==> src/rtl/lm_multi_channel_pkg.sv <==
// Shared definitions for the multi-channel LED manager: display modes and counter sizing.
package lm_multi_channel_pkg;

  typedef enum logic [1:0] {
    LM_MODE_MANUAL   = 2'b00,
    LM_MODE_ROTATE   = 2'b01,
    LM_MODE_PRIORITY = 2'b10,
    LM_MODE_OFF      = 2'b11
  } lm_mode_e;

  localparam int LM_NUM_CH   = 4;
  localparam int LM_WIDTH_CH = 8;

  // Width of a counter spanning 0..n-1, never narrower than one bit.
  function automatic int lm_cnt_w(input int n);
    return (n <= 2) ? 1 : $clog2(n);
  endfunction

endpackage

==> src/rtl/lm_multi_channel_channel.sv <==
// One producer channel: latched status word plus a fresh flag that expires HOLD_CYCLES after the last valid.
module lm_channel
  import lm_multi_channel_pkg::*;
#(
  parameter int WIDTH_CH    = 8,
  parameter int HOLD_CYCLES = 1000
) (
  input  logic                clk,
  input  logic                rst,
  input  logic                valid,
  input  logic                clear,
  input  logic [WIDTH_CH-1:0] data,
  output logic [WIDTH_CH-1:0] word,
  output logic                fresh
);
  localparam int HW = lm_cnt_w(HOLD_CYCLES);

  logic [HW-1:0] hold_cnt;

  // A new valid beats a simultaneous clear.
  always_ff @(posedge clk) begin
    if (!rst) begin
      word     <= '0;
      fresh    <= 1'b0;
      hold_cnt <= '0;
    end else if (valid) begin
      word     <= data;
      fresh    <= 1'b1;
      hold_cnt <= HW'(HOLD_CYCLES - 1);
    end else if (clear) begin
      word     <= '0;
      fresh    <= 1'b0;
      hold_cnt <= '0;
    end else if (fresh) begin
      if (hold_cnt == '0) fresh <= 1'b0;
      else                hold_cnt <= hold_cnt - 1'b1;
    end
  end

endmodule

==> src/rtl/lm_multi_channel.sv <==
// LED manager: latches NUM_CH status words and shows one on a shared LED bank (manual/rotate/priority/off).
module lm_multi_channel
  import lm_multi_channel_pkg::*;
#(
  parameter int                NUM_CH        = LM_NUM_CH,
  parameter int                WIDTH_CH      = LM_WIDTH_CH,
  parameter int                SEL_W         = 2,
  parameter int                HOLD_CYCLES   = 1000,
  parameter int                ROTATE_CYCLES = 50000,
  parameter int                BLINK_CYCLES  = 25000,
  parameter logic [NUM_CH-1:0] BLINK_MASK    = NUM_CH'(4'b0110)
) (
  input  logic                       clk,
  input  logic                       rst,
  input  logic [NUM_CH*WIDTH_CH-1:0] ch_data,
  input  logic [NUM_CH-1:0]          ch_valid,
  input  logic [1:0]                 mode_sel,
  input  logic [SEL_W-1:0]           ch_sel,
  input  logic                       clear,
  output logic [WIDTH_CH-1:0]        leds,
  output logic [SEL_W-1:0]           active_ch,
  output logic [NUM_CH-1:0]          fresh
);
  localparam int RW = lm_cnt_w(ROTATE_CYCLES);
  localparam int BW = lm_cnt_w(BLINK_CYCLES);

  logic [NUM_CH-1:0][WIDTH_CH-1:0] words;
  lm_mode_e                        mode, mode_q;
  logic                            mode_chg;
  logic [RW-1:0]                   rot_cnt;
  logic                            rot_tc;
  logic [BW-1:0]                   blink_cnt;
  logic                            phase;
  logic                            pri_hit;
  logic [SEL_W-1:0]                pri_idx, next_rot;
  logic [WIDTH_CH-1:0]             shown, leds_d;
  logic                            blink_en;

  for (genvar g = 0; g < NUM_CH; g++) begin : g_ch
    lm_channel #(.WIDTH_CH(WIDTH_CH), .HOLD_CYCLES(HOLD_CYCLES)) u_ch (
      .clk   (clk),
      .rst   (rst),
      .valid (ch_valid[g]),
      .clear (clear),
      .data  (ch_data[g*WIDTH_CH +: WIDTH_CH]),
      .word  (words[g]),
      .fresh (fresh[g])
    );
  end

  assign mode     = lm_mode_e'(mode_sel);
  assign mode_chg = (mode != mode_q);
  assign rot_tc   = (rot_cnt == RW'(ROTATE_CYCLES - 1));
  assign next_rot = (active_ch >= SEL_W'(NUM_CH - 1)) ? '0 : active_ch + 1'b1;

  always_comb begin
    pri_hit = 1'b0;
    pri_idx = '0;
    for (int i = NUM_CH - 1; i >= 0; i--) begin
      if (fresh[i]) begin
        pri_hit = 1'b1;
        pri_idx = SEL_W'(i);
      end
    end
  end

  // Out-of-range selections match no channel and therefore show 0.
  always_comb begin
    shown    = '0;
    blink_en = 1'b0;
    for (int i = 0; i < NUM_CH; i++) begin
      if (active_ch == SEL_W'(i)) begin
        shown    = words[i];
        blink_en = BLINK_MASK[i];
      end
    end
  end

  always_comb begin
    leds_d = shown;
    if (mode == LM_MODE_OFF)                         leds_d = '0;
    else if (blink_en && (shown != '0) && !phase)    leds_d = '0;
  end

  always_ff @(posedge clk) begin
    if (!rst) begin
      mode_q    <= LM_MODE_MANUAL;
      rot_cnt   <= '0;
      active_ch <= '0;
      blink_cnt <= '0;
      phase     <= 1'b0;
      leds      <= '0;
    end else begin
      mode_q <= mode;
      leds   <= leds_d;

      if (blink_cnt == BW'(BLINK_CYCLES - 1)) begin
        blink_cnt <= '0;
        phase     <= ~phase;
      end else begin
        blink_cnt <= blink_cnt + 1'b1;
      end

      // The rotate dwell restarts on any mode change and is held outside ROTATE.
      if (mode_chg)                      rot_cnt <= '0;
      else if (mode == LM_MODE_ROTATE)   rot_cnt <= rot_tc ? '0 : rot_cnt + 1'b1;

      case (mode)
        LM_MODE_MANUAL:   active_ch <= ch_sel;
        LM_MODE_ROTATE:   if (!mode_chg && rot_tc) active_ch <= next_rot;
        LM_MODE_PRIORITY: if (pri_hit) active_ch <= pri_idx;
        default: ;
      endcase
    end
  end

endmodule
==> config.mk <==
export PLATFORM = asap7
export DESIGN_NAME = lm_multi_channel
export DESIGN_NICKNAME = d
export VERILOG_FILES = /design/src/rtl/lm_multi_channel_pkg.sv /design/src/rtl/lm_multi_channel_channel.sv /design/src/rtl/lm_multi_channel.sv
export SDC_FILE = /design/constraint.sdc
export NUM_CORES = 1
export LEC_CHECK = 0
export ABC_AREA = 1
export BUFFER_PORTS_ARGS = -buffer_cell BUFx4_ASAP7_75t_R
export CAP_MARGIN = 15
export CORE_MARGIN = 3
export CORE_UTILIZATION = 40
export CORNER = WC
export DETAILED_ROUTE_END_ITERATION = 6
export SLEW_MARGIN = 30
export SYNTH_ARGS = -nofsm -noshare
export SYNTH_HDL_FRONTEND = slang
export SYNTH_HIERARCHICAL = 1
export SYNTH_MINIMUM_KEEP_SIZE = 0
export SYNTH_SLANG_ARGS = --single-unit
==> constraint.sdc <==
# times in ps, capacitances in fF
create_clock -name clk -period 445 [get_ports clk]
set_clock_uncertainty 15 [all_clocks]
set_input_delay 66.75 -clock clk [delete_from_list [all_inputs] [get_ports clk]]
set_output_delay 66.75 -clock clk [all_outputs]
set_load 1 [all_outputs]
# [Yosys cells after proc, flatten, opt, wreduce, memory -nomap -nowiden]
# Cells that the tools add are included.
[word_totals] ff_bits=120 inputBits=43 output_inout_bits=14 word_cells=145
[op_classes] addsub=7 magnitude_cmp=1 eq_ne=15 muxes=57 n_bitwise=6 n_reduce_logical=37
[op_table] operator="$mux W10" n=16
[op_table] operator="$mux W8" n=9
[op_table] operator="$logic_not A10 Y1" n=4
[op_table] operator="$sub A10 B1 Y10 const B" n=4
[op_table] operator="$mux W1" n=23
[op_table] operator="$add A16 B1 Y16 const B" n=1
[op_table] operator="$eq A16 B16 Y1 const B" n=1
[op_table] operator="$mux W16" n=1
[op_table] operator="$reduce_and A2 Y1" n=8
[op_table] operator="$add A15 B1 Y15 const B" n=1
[op_table] operator="$eq A15 B15 Y1 const B" n=1
[op_table] operator="$reduce_bool A3 Y1" n=5
[op_table] operator="$reduce_or A3 Y1" n=5
[op_table] operator="$mux W2" n=7
[op_table] operator="$ne A3 B3 Y1 const B" n=4
[op_table] operator="$eq A2 B2 Y1 const B" n=4
[op_table] operator="$reduce_bool A2 Y1" n=4
[op_table] operator="$reduce_bool A8 Y1" n=1
[op_table] operator="$not A1 Y1" n=6
[op_table] operator="$pmux W2 S3" n=1
[op_table] operator="$eq A2 B1 Y1 const B" n=2
[op_table] operator="$logic_not A2 Y1" n=2
[op_table] operator="$reduce_or A2 Y1" n=2
[op_table] operator="$logic_and A1 B1 Y1" n=3
[op_table] operator="other kinds (7)" n=8

# [Depth between registers and ports, before layout]
# Gate-level depths: netlist (run 1).
[logic_depth] word_depth=9 mapped_depth=10 mapped_depth_nobuf=9

# [Modules after synthesis]
# Netlist (run 1), hierarchy kept.
[by_module_without_submodules] module="lm_channel" instances=4 cells_each=121 area_per_inst_um2=14.930 seq_area_each_um2=5.540
[by_module_without_submodules] module="lm_multi_channel" instances=1 cells_each=317 area_per_inst_um2=39.599 seq_area_each_um2=12.830

# [Worst setup path before layout (run 1)]
# Ideal clock, no wire load.
[synth_timing] path_type="register -> register" start="register rot_cnt[0]" end="register rot_cnt[11]" setup_ps=28.6 arrival_time_ps=355.3 t_required_ps=401.4 path_slack_ps=46.1 path_stages_with_launch=9 n_path_buf=0 synth_period_minus_slack_ps=398.9 path_cell_list="DFFHQNx1 > NOR2x2 > NAND2x2 > NOR2x2 > NAND3x2 > NOR3x2 > NAND2x1 > AND2x2 > OA21x2"
[synth_between] elab_chain_len=2 word_cells_on_any_way=3 classes_between="add/sub: 1; eq/ne: 1; mux: 1"
[synth_rtl] item="from (decl)" line_no="lm_multi_channel.sv:30" rtl="logic [RW-1:0] rot_cnt;"
[synth_rtl] item="from (signal assigned)" line_no="lm_multi_channel.sv:106" rtl="else if (mode == LM_MODE_ROTATE) rot_cnt <= rot_tc ? '0 : rot_cnt + 1'b1;"
[synth_rtl] item="$add A16 B1 Y16 or $eq A16 B16 Y1 (tied branches)" line_no="lm_multi_channel.sv:106, lm_multi_channel.sv:53"
[synth_rtl] item="$mux W16 *" line_no="lm_multi_channel.sv:106"
# Every way passes the cells marked *; elsewhere a longest branch is shown, timed or not.
# A chain may end at the register's enable or synchronous reset.

# [Worst setup path after layout (run 1)]
[layout_timing] start="register active_ch[0]" end="register leds[4]"
[layout_between] elab_chain_len=9 word_cells_on_any_way=15 classes_between="eq/ne: 3; mux: 7; reduce/logical: 5"
[layout_rtl] item="from (decl)" line_no="lm_multi_channel.sv:21" rtl="output logic [SEL_W-1:0] active_ch,"
[layout_rtl] item="from (signal assigned)" line_no="lm_multi_channel.sv:109" rtl="LM_MODE_MANUAL: active_ch <= ch_sel;"
[layout_rtl] item="from (signal assigned)" line_no="lm_multi_channel.sv:110" rtl="LM_MODE_ROTATE: if (!mode_chg && rot_tc) active_ch <= next_rot;"
[layout_rtl] item="from (signal assigned)" line_no="lm_multi_channel.sv:111" rtl="LM_MODE_PRIORITY: if (pri_hit) active_ch <= pri_idx;"
[layout_rtl] item="$logic_not A2 Y1" line_no="lm_multi_channel.sv:72" rtl="if (active_ch == SEL_W'(i)) begin"
[layout_rtl] item="$mux W8 (4 in a row)" line_no="lm_multi_channel.sv:72"
[layout_rtl] item="$reduce_bool A8 Y1" line_no="lm_multi_channel.sv:82" rtl="else if (blink_en && (shown != '0) && !phase) leds_d = '0;"
[layout_rtl] item="$logic_and A1 B1 Y1 (2 in a row)" line_no="lm_multi_channel.sv:82"
[layout_rtl] item="$reduce_or A3 Y1 (no line)"
[layout_rtl] item="to (signal assigned)" line_no="lm_multi_channel.sv:95" rtl="leds <= leds_d;"
[layout_rtl] item="to (decl)" line_no="lm_multi_channel.sv:20" rtl="output logic [WIDTH_CH-1:0] leds,"
# Parallel ways exist; a longest one is shown, timed or not.

==> results of run 1 <==
## layer usage
metal	vias to the layer above	part of all wire, %
M7	-	0
M6	0	0
M5	2	4.0
M4	62	6.6
M3	200	44
M2	3431	45
M1	2811	-
## area by class of cell
class / count / area share, %
Clock buffer: 27 / 4.06
Clock inverter: 5 / 0.314
Inverter: 148 / 5.83
Multi-Input combinational cell: 485 / 46.3
Sequential cell: 120 / 30.2
Tap cell: 114 / 2.87
Timing Repair Buffer: 140 / 10.5
## what timing repair did
item                                   CTS  global route
setup endpoints to repair                8             0
gates resized for setup                  0             0
setup buffers                            1             0
endpoints found under the hold margin   49            10
hold buffers                            36            10
## cell usage in the layout, fill, tap and decap left out
cell,netlist,routed
NAND2x2_ASAP7_75t_R,10,10
BUFx10_ASAP7_75t_R,0,20
NOR3x2_ASAP7_75t_R,3,3
XOR2x2_ASAP7_75t_R,16,16
OR2x2_ASAP7_75t_R,5,5
NAND3x1_ASAP7_75t_R,18,18
AO21x1_ASAP7_75t_R,36,36
OR3x1_ASAP7_75t_R,18,18
INVx3_ASAP7_75t_R,1,6
NAND3x2_ASAP7_75t_R,3,3
BUFx4_ASAP7_75t_R,0,57
AND2x4_ASAP7_75t_R,2,2
AO22x1_ASAP7_75t_R,5,5
AO32x1_ASAP7_75t_R,32,32
NOR2x2_ASAP7_75t_R,14,14
NAND2x1_ASAP7_75t_R,82,82
AND4x1_ASAP7_75t_R,7,7
BUFx6f_ASAP7_75t_R,3,4
NOR3x1_ASAP7_75t_R,10,10
OR2x4_ASAP7_75t_R,4,4
AO221x1_ASAP7_75t_R,2,2
XNOR2x2_ASAP7_75t_R,2,2
OAI21x1_ASAP7_75t_R,41,41
BUFx4f_ASAP7_75t_R,2,2
INVx1_ASAP7_75t_R,135,135
DFFHQNx1_ASAP7_75t_R,120,120
INVx2_ASAP7_75t_R,11,11
AND3x1_ASAP7_75t_R,35,35
AOI21x1_ASAP7_75t_R,82,82
NOR2x1_ASAP7_75t_R,38,38
AOI211x1_ASAP7_75t_R,1,1
OA21x2_ASAP7_75t_R,3,3
BUFx2_ASAP7_75t_R,41,84
INVx8_ASAP7_75t_R,1,1
AND2x2_ASAP7_75t_R,16,16
## power breakdown
part	switching [mW]	internal, mW	leakage, nW
clock	0.101	0.169	99.4
sequential	0.00716	0.264	324
combinational	0.0652	0.0523	876
## worst min-delay path by stage
stage,cells past startpoint,to,slack [ps],from
after floorplan,2,phase$_SDFFE_PN0P_,52,rst
after global placement,1,blink_cnt[12]$_SDFF_PP0_,70,blink_cnt[12]$_SDFF_PP0_
after detailed placement,1,blink_cnt[12]$_SDFF_PP0_,71,blink_cnt[12]$_SDFF_PP0_
after CTS,3,g_ch[2].u_ch/word[2]$_SDFFE_PN0P_,3,ch_data[18]
after global routing,3,g_ch[2].u_ch/word[6]$_SDFFE_PN0P_,0.3,ch_data[22]
final,3,g_ch[2].u_ch/word[6]$_SDFFE_PN0P_,9,ch_data[22]
## cells by family (layout without fill, tap and decap cells)
logic type	Yosys count	in the layout	synth area share (%)
compound gates	202	202	22.8
flops	120	120	35.2
xor+xnor	18	18	2.91
simple gates	265	265	28.4
buf+inv	196	320	10.7
## registers in the layout, indices dropped and copies added (netlist names)
signal / cells
g_ch.u_ch/hold_cnt: 40
g_ch.u_ch/word: 32
rot_cnt: 16
blink_cnt: 15
leds: 8
g_ch.u_ch/fresh: 4
active_ch: 2
mode_q: 2
phase: 1
## critical path, stage by stage, from the launching register on
cell and delay, ps:
DFFHQNx1_ASAP7_75t_R 91, BUFx2_ASAP7_75t_R 52, AND2x4_ASAP7_75t_R 42, AO22x1_ASAP7_75t_R 45
NOR2x1_ASAP7_75t_R 30, NAND2x1_ASAP7_75t_R 20, NOR2x1_ASAP7_75t_R 18, AOI21x1_ASAP7_75t_R 18
BUFx6f_ASAP7_75t_R 37, NOR3x1_ASAP7_75t_R 19
## stage by stage
step                      TNS [ps]  hold slack, ps  utilization, %
after floorplan                  0            52.3               -
after global placement           0            69.6            44.4
after detailed placement     -3.07            70.8            44.4
after CTS                        0            3.12            47.7
after global routing             0           0.309            48.0
final                            0            8.90            48.0
==> run metrics, run 1 <==
data arrival time of the critical path 493 ps; number of register bits inferred by synthesis 120; last element of the critical path leds[4]$_SDFF_PP0_; Mapped Nets 844; drt first-iter violations 127; Maximum Capacitance Violations 0; number of slew-limit violations in the final report 0; Slew headroom 48.1%; Total Routed Length 1860 um; number of global-route vias before repair 6136; combined global-route utilization of all metal layers 4.85%; final RePlAce weighted congestion 0.535; row count 57; routed length on M3 818 um; transition time of the tightest slew-check pin 166 ps; required time at the worst-slack endpoint 523 ps; Clock Latency Late Sink 122 ps; remaining antenna violation count 0; wire length of the first global-routing pass 3010 um; Post-DP Area 107 um2; cell types occupying the most area after synthesis DFFHQNx1_ASAP7_75t_R, AOI21x1_ASAP7_75t_R, NAND2x1_ASAP7_75t_R; Static Leak 1300 nW; PD cells 5690 mW/mm2; fillers 1255; Area Growth Syn to Fin 16.8%; CTS tree built; biggest area consumer among synthesized cells DFFHQNx1_ASAP7_75t_R; amount of wire on M4 after detailed routing 123 um; TritonCTS Buffers 17; clock period minus worst slack 415 ps; most frequently used flop master after synthesis DFFHQNx1_ASAP7_75t_R; post-synthesis instance area 99.3 um2; H-tree level count 4; clock tree buffer depth 2; clock-pin transition on the worst setup and hold timing paths 21 ps; synthesized instance count 801; unrepaired setup endpoints after global routing false; first drt pass iteration count 4; final hold violation count 0; routing usage on M3 8.41%; post-synthesis async set-or-reset flop share 0%; Unique masters post-synth 34; most used standard cell by instance count after synthesis INVx1_ASAP7_75t_R; worst r2r dst leds[4]$_SDFF_PP0_; layout cell share with drive strength beyond 1 28.4%; R2R setup slack 30 ps; number of remaining DRC errors 0; # nets final 955; classification of the worst setup path reg2reg; Seq/Total Area, Yosys 35.2%; M2 Wirelength 845 um; routed wirelength normalized by instance count 1.79 um; die outline width 21.8 um; class of the tightest hold or removal check in2reg; multi-input gate area in the final layout 53.7 um2; fraction of synthesized cell area taken by the top area cell type 35.2%; number of placed cells counting well taps 960; Initial Util 41.1%; Root Driver BUFx4_ASAP7_75t_R; number of synthesis warnings 36; nature of the critical path endpoint register; routed vias 6506; cell depth of the worst flop-to-flop path 9; synthesized area divided by synthesized cell count 0.124 um2; number of antenna repair diodes 0; count of final setup violators 0; run status complete, no violations; GRT M2 Usage 11.8%; total design power 660 uW; M4 Resource Use GR 1.67%; type of element launching the critical path register; leading post-synthesis cells by instance count INVx1_ASAP7_75t_R, DFFHQNx1_ASAP7_75t_R, AOI21x1_ASAP7_75t_R, NAND2x1_ASAP7_75t_R; highest attainable clock frequency 2410 MHz; vias per inst 6.26; Worst IR Drop VDD 2.50 mV; Detailed Place HPWL 1460 um; origin of the worst setup path active_ch[0]$_SDFFE_PN0P_; die outline area 473 um2; sequential cell area in the final layout 35.0 um2; overflow left after global routing 0; Non-Filler Instances 1039; final critical-path share of the clock period 93.3%; reg-to-reg critical path startpoint active_ch[0]$_SDFFE_PN0P_; io pins 57; most used routing layer in global routing M2; final cell area excluding filler cells 116 um2; area of the core region 242 um2; Buffers on Ports 56; maximum number of pins on one net before global-route repair 44; post-layout worst setup margin 29.7 ps; worst-path maximum fanout 8; pre-CTS worst setup slack -1.65 ps; number of clock sinks seen by CTS 120; height of the chip 21.8 um
No activity file was read; power rests on OpenSTA's default activity.
==> run 2, diff against run 1 <==
--- a/config.mk
+++ b/config.mk
@@ -14,2 +14,3 @@
 export DETAILED_ROUTE_END_ITERATION = 6
+export PLACE_DENSITY = 0.68
 export SLEW_MARGIN = 30
--- a/constraint.sdc
+++ b/constraint.sdc
@@ -5,2 +5,2 @@
 set_output_delay 66.75 -clock clk [all_outputs]
-set_load 1 [all_outputs]
+set_load 2 [all_outputs]
==> run metrics, run 2 (same netlist as run 1, synthesis figures left out) <==
run status complete, no violations; Static Leak 1320 nW (+1.9%); M4 Resource Use GR 1.73% (+0.065 points); CTS tree built; Slew headroom 50.5% (+2.4 points); overflow left after global routing 0 (unchanged); amount of wire on M4 after detailed routing 142 um (+15%); worst-path maximum fanout 4 (-4); registers with the highest flip-flop counts g_ch.u_ch/hold_cnt: 40 flops, g_ch.u_ch/word: 32 flops, rot_cnt: 16 flops; Total Routed Length 1870 um (+0.59%); data arrival time of the critical path 505 ps (+11 ps); classification of the worst setup path reg2reg; register with the most flip-flops g_ch.u_ch/hold_cnt; die outline area 473 um2 (unchanged); most frequent cells in the layout INVx1_ASAP7_75t_R, DFFHQNx1_ASAP7_75t_R, BUFx2_ASAP7_75t_R; routing usage on M3 8.50% (+0.092 points); most used routing layer in global routing M2; nature of the critical path endpoint register; H-tree level count 4 (unchanged); layout cell share with drive strength beyond 1 29.4% (+0.99 points); most common library cell in the layout ignoring fill and taps INVx1_ASAP7_75t_R; TNS Setup 0 ps (unchanged); number of placed cells counting well taps 952 (-0.83%); total design power 692 uW (+4.8%); class of the tightest hold or removal check in2reg; Root Driver BUFx4_ASAP7_75t_R; number of clock sinks seen by CTS 120 (unchanged); first drt pass iteration count 4 (unchanged); Initial Util 41.1% (unchanged); unrepaired setup endpoints after global routing false; remaining antenna violation count 0 (unchanged); maximum number of pins on one net before global-route repair 21 (-52%); clock period minus worst slack 419 ps (+3.38 ps); Non-Filler Instances 1052 (+1.3%); M2 Wirelength 795 um (-5.9%); vias per inst 6.35 (+1.3%); routed vias 6676 (+2.6%); TritonCTS Buffers 17 (unchanged); required time at the worst-slack endpoint 531 ps (+8 ps); tightest hold margin 8.24 ps (-0.665 ps); drt first-iter violations 141 (+11%); count of final setup violators 0 (unchanged); Largest register FFs 40 (unchanged); io pins 57 (unchanged); Area Growth Syn to Fin 18.3%; Worst IR Drop VDD 2.62 mV (+4.9%); height of the chip 21.8 um (unchanged); final RePlAce weighted congestion 0.517 (-3.4%); transition time of the tightest slew-check pin 159 ps (-7.55 ps); die outline width 21.8 um (unchanged); final critical-path share of the clock period 94.1% (+0.76 points); area of the core region 242 um2 (unchanged); Clock Latency Late Sink 127 ps (+5 ps); number of global-route vias before repair 6187 (+0.83%); # nets final 968 (+1.4%); Maximum Capacitance Violations 0 (unchanged); wire length of the first global-routing pass 2940 um (-2.4%); combined global-route utilization of all metal layers 4.75% (-0.091 points); Detailed Place HPWL 1460 um (about the same); routed length on M3 843 um (+3.1%); routed wirelength normalized by instance count 1.78 um (-0.65%); final hold violation count 0 (unchanged); clock-pin transition on the worst setup and hold timing paths 22 ps (about the same); highest attainable clock frequency 2390 MHz (-0.81%); fraction of the core area covered by cells at the end of the flow 48.6% (+0.63 points); GRT M2 Usage 11.0% (-0.80 points); number of slew-limit violations in the final report 0 (unchanged); Buffers on Ports 56 (unchanged); PD cells 5890 mW/mm2 (+3.4%); number of remaining DRC errors 0 (unchanged); type of element launching the critical path register; number of antenna repair diodes 0 (unchanged); clock tree buffer depth 2 (unchanged); row count 57 (unchanged)
[run 2: final cells by class]
| cell class | count | area [um2] |
|---|---|---|
| fillers | 1211 | 124 |
| clock inverters | 6 | 0.525 |
| well taps | 114 | 3.32 |
| flip-flops and latches | 120 | 35.0 |
| clock buffers | 26 | 5.18 |
| inverters | 148 | 6.77 |
| repair buffers | 153 | 13.0 |
| multi-input cells | 485 | 53.7 |
[run 2: metrics by stage]
step	setup slack (ps)	cell area (um2)
finish	26.3	118
global route	7.20	118
CTS	18.5	115
detailed placement	-17.9	107
global placement	-11.4	107
floorplan	46.1	99.3
[run 2: worst paths after layout]
check                                      endpoint  slack [ps]                     from  depth (start not counted)
hold / removal    g_ch[0].u_ch/word[4]$_SDFFE_PN0P_           8               ch_data[4]                          3
setup reg to reg           rot_cnt[11]$_SDFFE_PP0P_          26  rot_cnt[2]$_SDFFE_PP0P_                          8
setup / recovery           rot_cnt[11]$_SDFFE_PP0P_          26  rot_cnt[2]$_SDFFE_PP0P_                          8
hold reg to reg             rot_cnt[1]$_SDFFE_PP0P_          72  rot_cnt[1]$_SDFFE_PP0P_                          1
[run 2: routing by layer]
metal | share of wire [%] | vias up
M3 | 45 | 211
M4 | 7.6 | 63
M2 | 42 | 3563
M6 | 0 | 0
M7 | 0 | -
M1 | - | 2837
M5 | 4.9 | 2
[run 2: power by group]
group / total (mW) / internal (mW) / switching (mW) / leakage [nW]
combinational: 0.120 / 0.0530 / 0.0660 / 886
sequential: 0.271 / 0.264 / 0.00750 / 324
clock: 0.301 / 0.193 / 0.107 / 115
total: 0.692 / 0.510 / 0.181 / 1320
[run 2: critical path, stage by stage (launching register included)]
cell and delay, ps:
DFFHQNx1_ASAP7_75t_R 95, NOR2x1_ASAP7_75t_R 44, NAND2x2_ASAP7_75t_R 36, NOR2x2_ASAP7_75t_R 29, NAND3x2_ASAP7_75t_R 44, NOR3x2_ASAP7_75t_R 33
NAND2x1_ASAP7_75t_R 28, AND2x2_ASAP7_75t_R 36, OA21x2_ASAP7_75t_R 31
[run 2: repair_timing]
| action | CTS | global route |
|---|---|---|
| setup buffers | 1 | 0 |
| hold buffers | 38 | 29 |
| resized for setup | 0 | 1 |
| pin swaps | 1 | 0 |
| hold endpoints to repair | 64 | 30 |
| endpoints found under the setup margin | 8 | 8 |
==> run 3, diff against run 2 <==
==> constraint.sdc (replaced) <==
# times in ps, capacitances in fF
create_clock -name clk -period 445 [get_ports clk]
set_clock_uncertainty 15 [all_clocks]
set_input_delay 89 -clock clk [delete_from_list [all_inputs] [get_ports clk]]
set_output_delay 89 -clock clk [all_outputs]
set_load 2 [all_outputs]
==> run metrics, run 3 (same netlist as run 1, synthesis figures left out) <==
clock period minus worst slack 420 ps (+1.39 ps); clock-pin transition on the worst setup and hold timing paths 21 ps (about the same); nature of the critical path endpoint output pin; number of cells on the worst hold path 3 (unchanged); die outline area 473 um2 (unchanged); registers with the highest flip-flop counts g_ch.u_ch/hold_cnt: 40 flops, g_ch.u_ch/word: 32 flops, rot_cnt: 16 flops; Worst IR Drop VDD 2.11 mV (-20%); amount of wire on M4 after detailed routing 156 um (+9.9%); most common library cell in the layout ignoring fill and taps INVx1_ASAP7_75t_R; routed length on M3 869 um (+3.1%); area of the core region 242 um2 (unchanged); vias per inst 6.50 (+2.4%); routed wirelength normalized by instance count 1.85 um (+3.9%); number of global-route vias before repair 6109 (-1.3%); Largest register FFs 40 (unchanged); height of the chip 21.8 um (unchanged); # nets final 944 (-2.5%); io pins 57 (unchanged); Buffers on Ports 56 (unchanged); Initial Util 41.1% (unchanged); Total Routed Length 1900 um (+1.4%); first drt pass iteration count 4 (unchanged); number of antenna repair diodes 0 (unchanged); number of placed cells counting well taps 959 (+0.74%); final RePlAce weighted congestion 0.538 (+4.1%); PD cells 5850 mW/mm2 (-0.63%); row count 57 (unchanged); wire length of the first global-routing pass 3010 um (+2.4%); type of element launching the critical path register; class of the tightest hold or removal check in2reg; Static Leak 1300 nW (-2.0%); maximum number of pins on one net before global-route repair 29 (+38%); required time at the worst-slack endpoint 341 ps (-190 ps); Detailed Place HPWL 1490 um (+1.7%); drt first-iter violations 106 (-25%); most frequent cells in the layout INVx1_ASAP7_75t_R, DFFHQNx1_ASAP7_75t_R, NAND2x1_ASAP7_75t_R, AOI21x1_ASAP7_75t_R, BUFx2_ASAP7_75t_R; Clock Latency Late Sink 125 ps (-2 ps); clock tree buffer depth 2 (unchanged); data arrival time of the critical path 316 ps (-189 ps); fillers 1250 (+3.2%); unrepaired setup endpoints after global routing false; TNS Setup 0 ps (unchanged); TritonCTS Buffers 17 (unchanged); overflow left after global routing 0 (unchanged); number of remaining DRC errors 0 (unchanged); M2 Wirelength 795 um (unchanged); die outline width 21.8 um (unchanged); remaining antenna violation count 0 (unchanged); Maximum Capacitance Violations 0 (unchanged); number of clock sinks seen by CTS 120 (unchanged); H-tree level count 4 (unchanged); final critical-path share of the clock period 94.4% (+0.31 points); routed vias 6674 (-0.030%); layout cell share with drive strength beyond 1 27.5% (-1.9 points); final cell area excluding filler cells 115 um2 (-1.7%); cell depth of the worst flop-to-flop path 8 (unchanged); classification of the worst setup path reg2out; Root Driver BUFx4_ASAP7_75t_R; register with the most flip-flops g_ch.u_ch/hold_cnt; count of final setup violators 0 (unchanged); worst-path maximum fanout 14 (+10); run status complete, no violations; Post-DP Area 107 um2 (+0.53%); Non-Filler Instances 1027 (-2.4%); combined global-route utilization of all metal layers 4.88% (+0.13 points); Area Growth Syn to Fin 16.3%; Slew headroom 49.2% (-1.3 points); CTS tree built; highest attainable clock frequency 2380 MHz (-0.33%); transition time of the tightest slew-check pin 163 ps (+4.11 ps); final hold violation count 0 (unchanged); number of slew-limit violations in the final report 0 (unchanged)
[run 3: changes by cell type in the layout (fill, tap and decap cells not counted), sizes merged]
cell / change
INV: -2
BUF: -23
[run 3: layout make-up]
class,count,area [um2],area share (%)
clock buffers,27,5.07,4.39
clock inverters,4,0.292,0.252
inverters,148,6.77,5.86
multi-input cells,485,53.7,46.5
flip-flops and latches,120,35.0,30.3
well taps,114,3.32,2.88
repair buffers,129,11.3,9.80
[run 3: worst max-delay path, cell delays in order (launching register included)]
cell                  delay [ps]
DFFHQNx1_ASAP7_75t_R          79
BUFx6f_ASAP7_75t_R            43
INVx8_ASAP7_75t_R             22
BUFx4_ASAP7_75t_R             48
[run 3: timing repair]
| item | 4_1_cts | 5_1_grt |
|---|---|---|
| cloned | 0 | 0 |
| endpoints found under the setup margin | 8 | 1 |
| setup buffers | 1 | 2 |
| resized for setup | 0 | 0 |
| pin swaps | 1 | 0 |
| endpoints found under the hold margin | 23 | 11 |
| hold buffers | 23 | 11 |
[run 3: worst paths after layout]
check                           slack, ps                                end                       from
worst min-delay path                   29  g_ch[1].u_ch/word[7]$_SDFFE_PN0P_                ch_data[15]
worst max-delay path                   25                       active_ch[1]  active_ch[1]$_SDFFE_PN0P_
worst max register to register         25           rot_cnt[11]$_SDFFE_PP0P_    rot_cnt[0]$_SDFFE_PP0P_
worst min register to register         70            rot_cnt[1]$_SDFFE_PP0P_    rot_cnt[1]$_SDFFE_PP0P_
[run 3: per-layer routing]
metal	vias to the layer above	part of all wire, %	global-route usage [%]
M1	2789	-	-
M2	3556	42	11.3
M3	268	46	8.72
M4	59	8.2	1.79
M5	2	4.1	2.15
M6	0	0	0
M7	-	0	0
[run 3: power breakdown]
part	switching, mW	leakage (nW)	internal (mW)
combinational	0.0657	867	0.0515
clock	0.101	107	0.185
sequential	0.00752	324	0.264
[run 3: stage by stage]
step	utilization, %	power (mW)	hold slack, ps	setup slack, ps
finish	47.8	0.676	28.6	24.9
global route	47.8	0.696	19.9	8.76
CTS	47.4	0.679	0.199	8.73
detailed placement	44.4	0.393	70.8	-3.27
global placement	44.4	0.392	70.5	2.79
floorplan	-	0.371	67.0	46.1
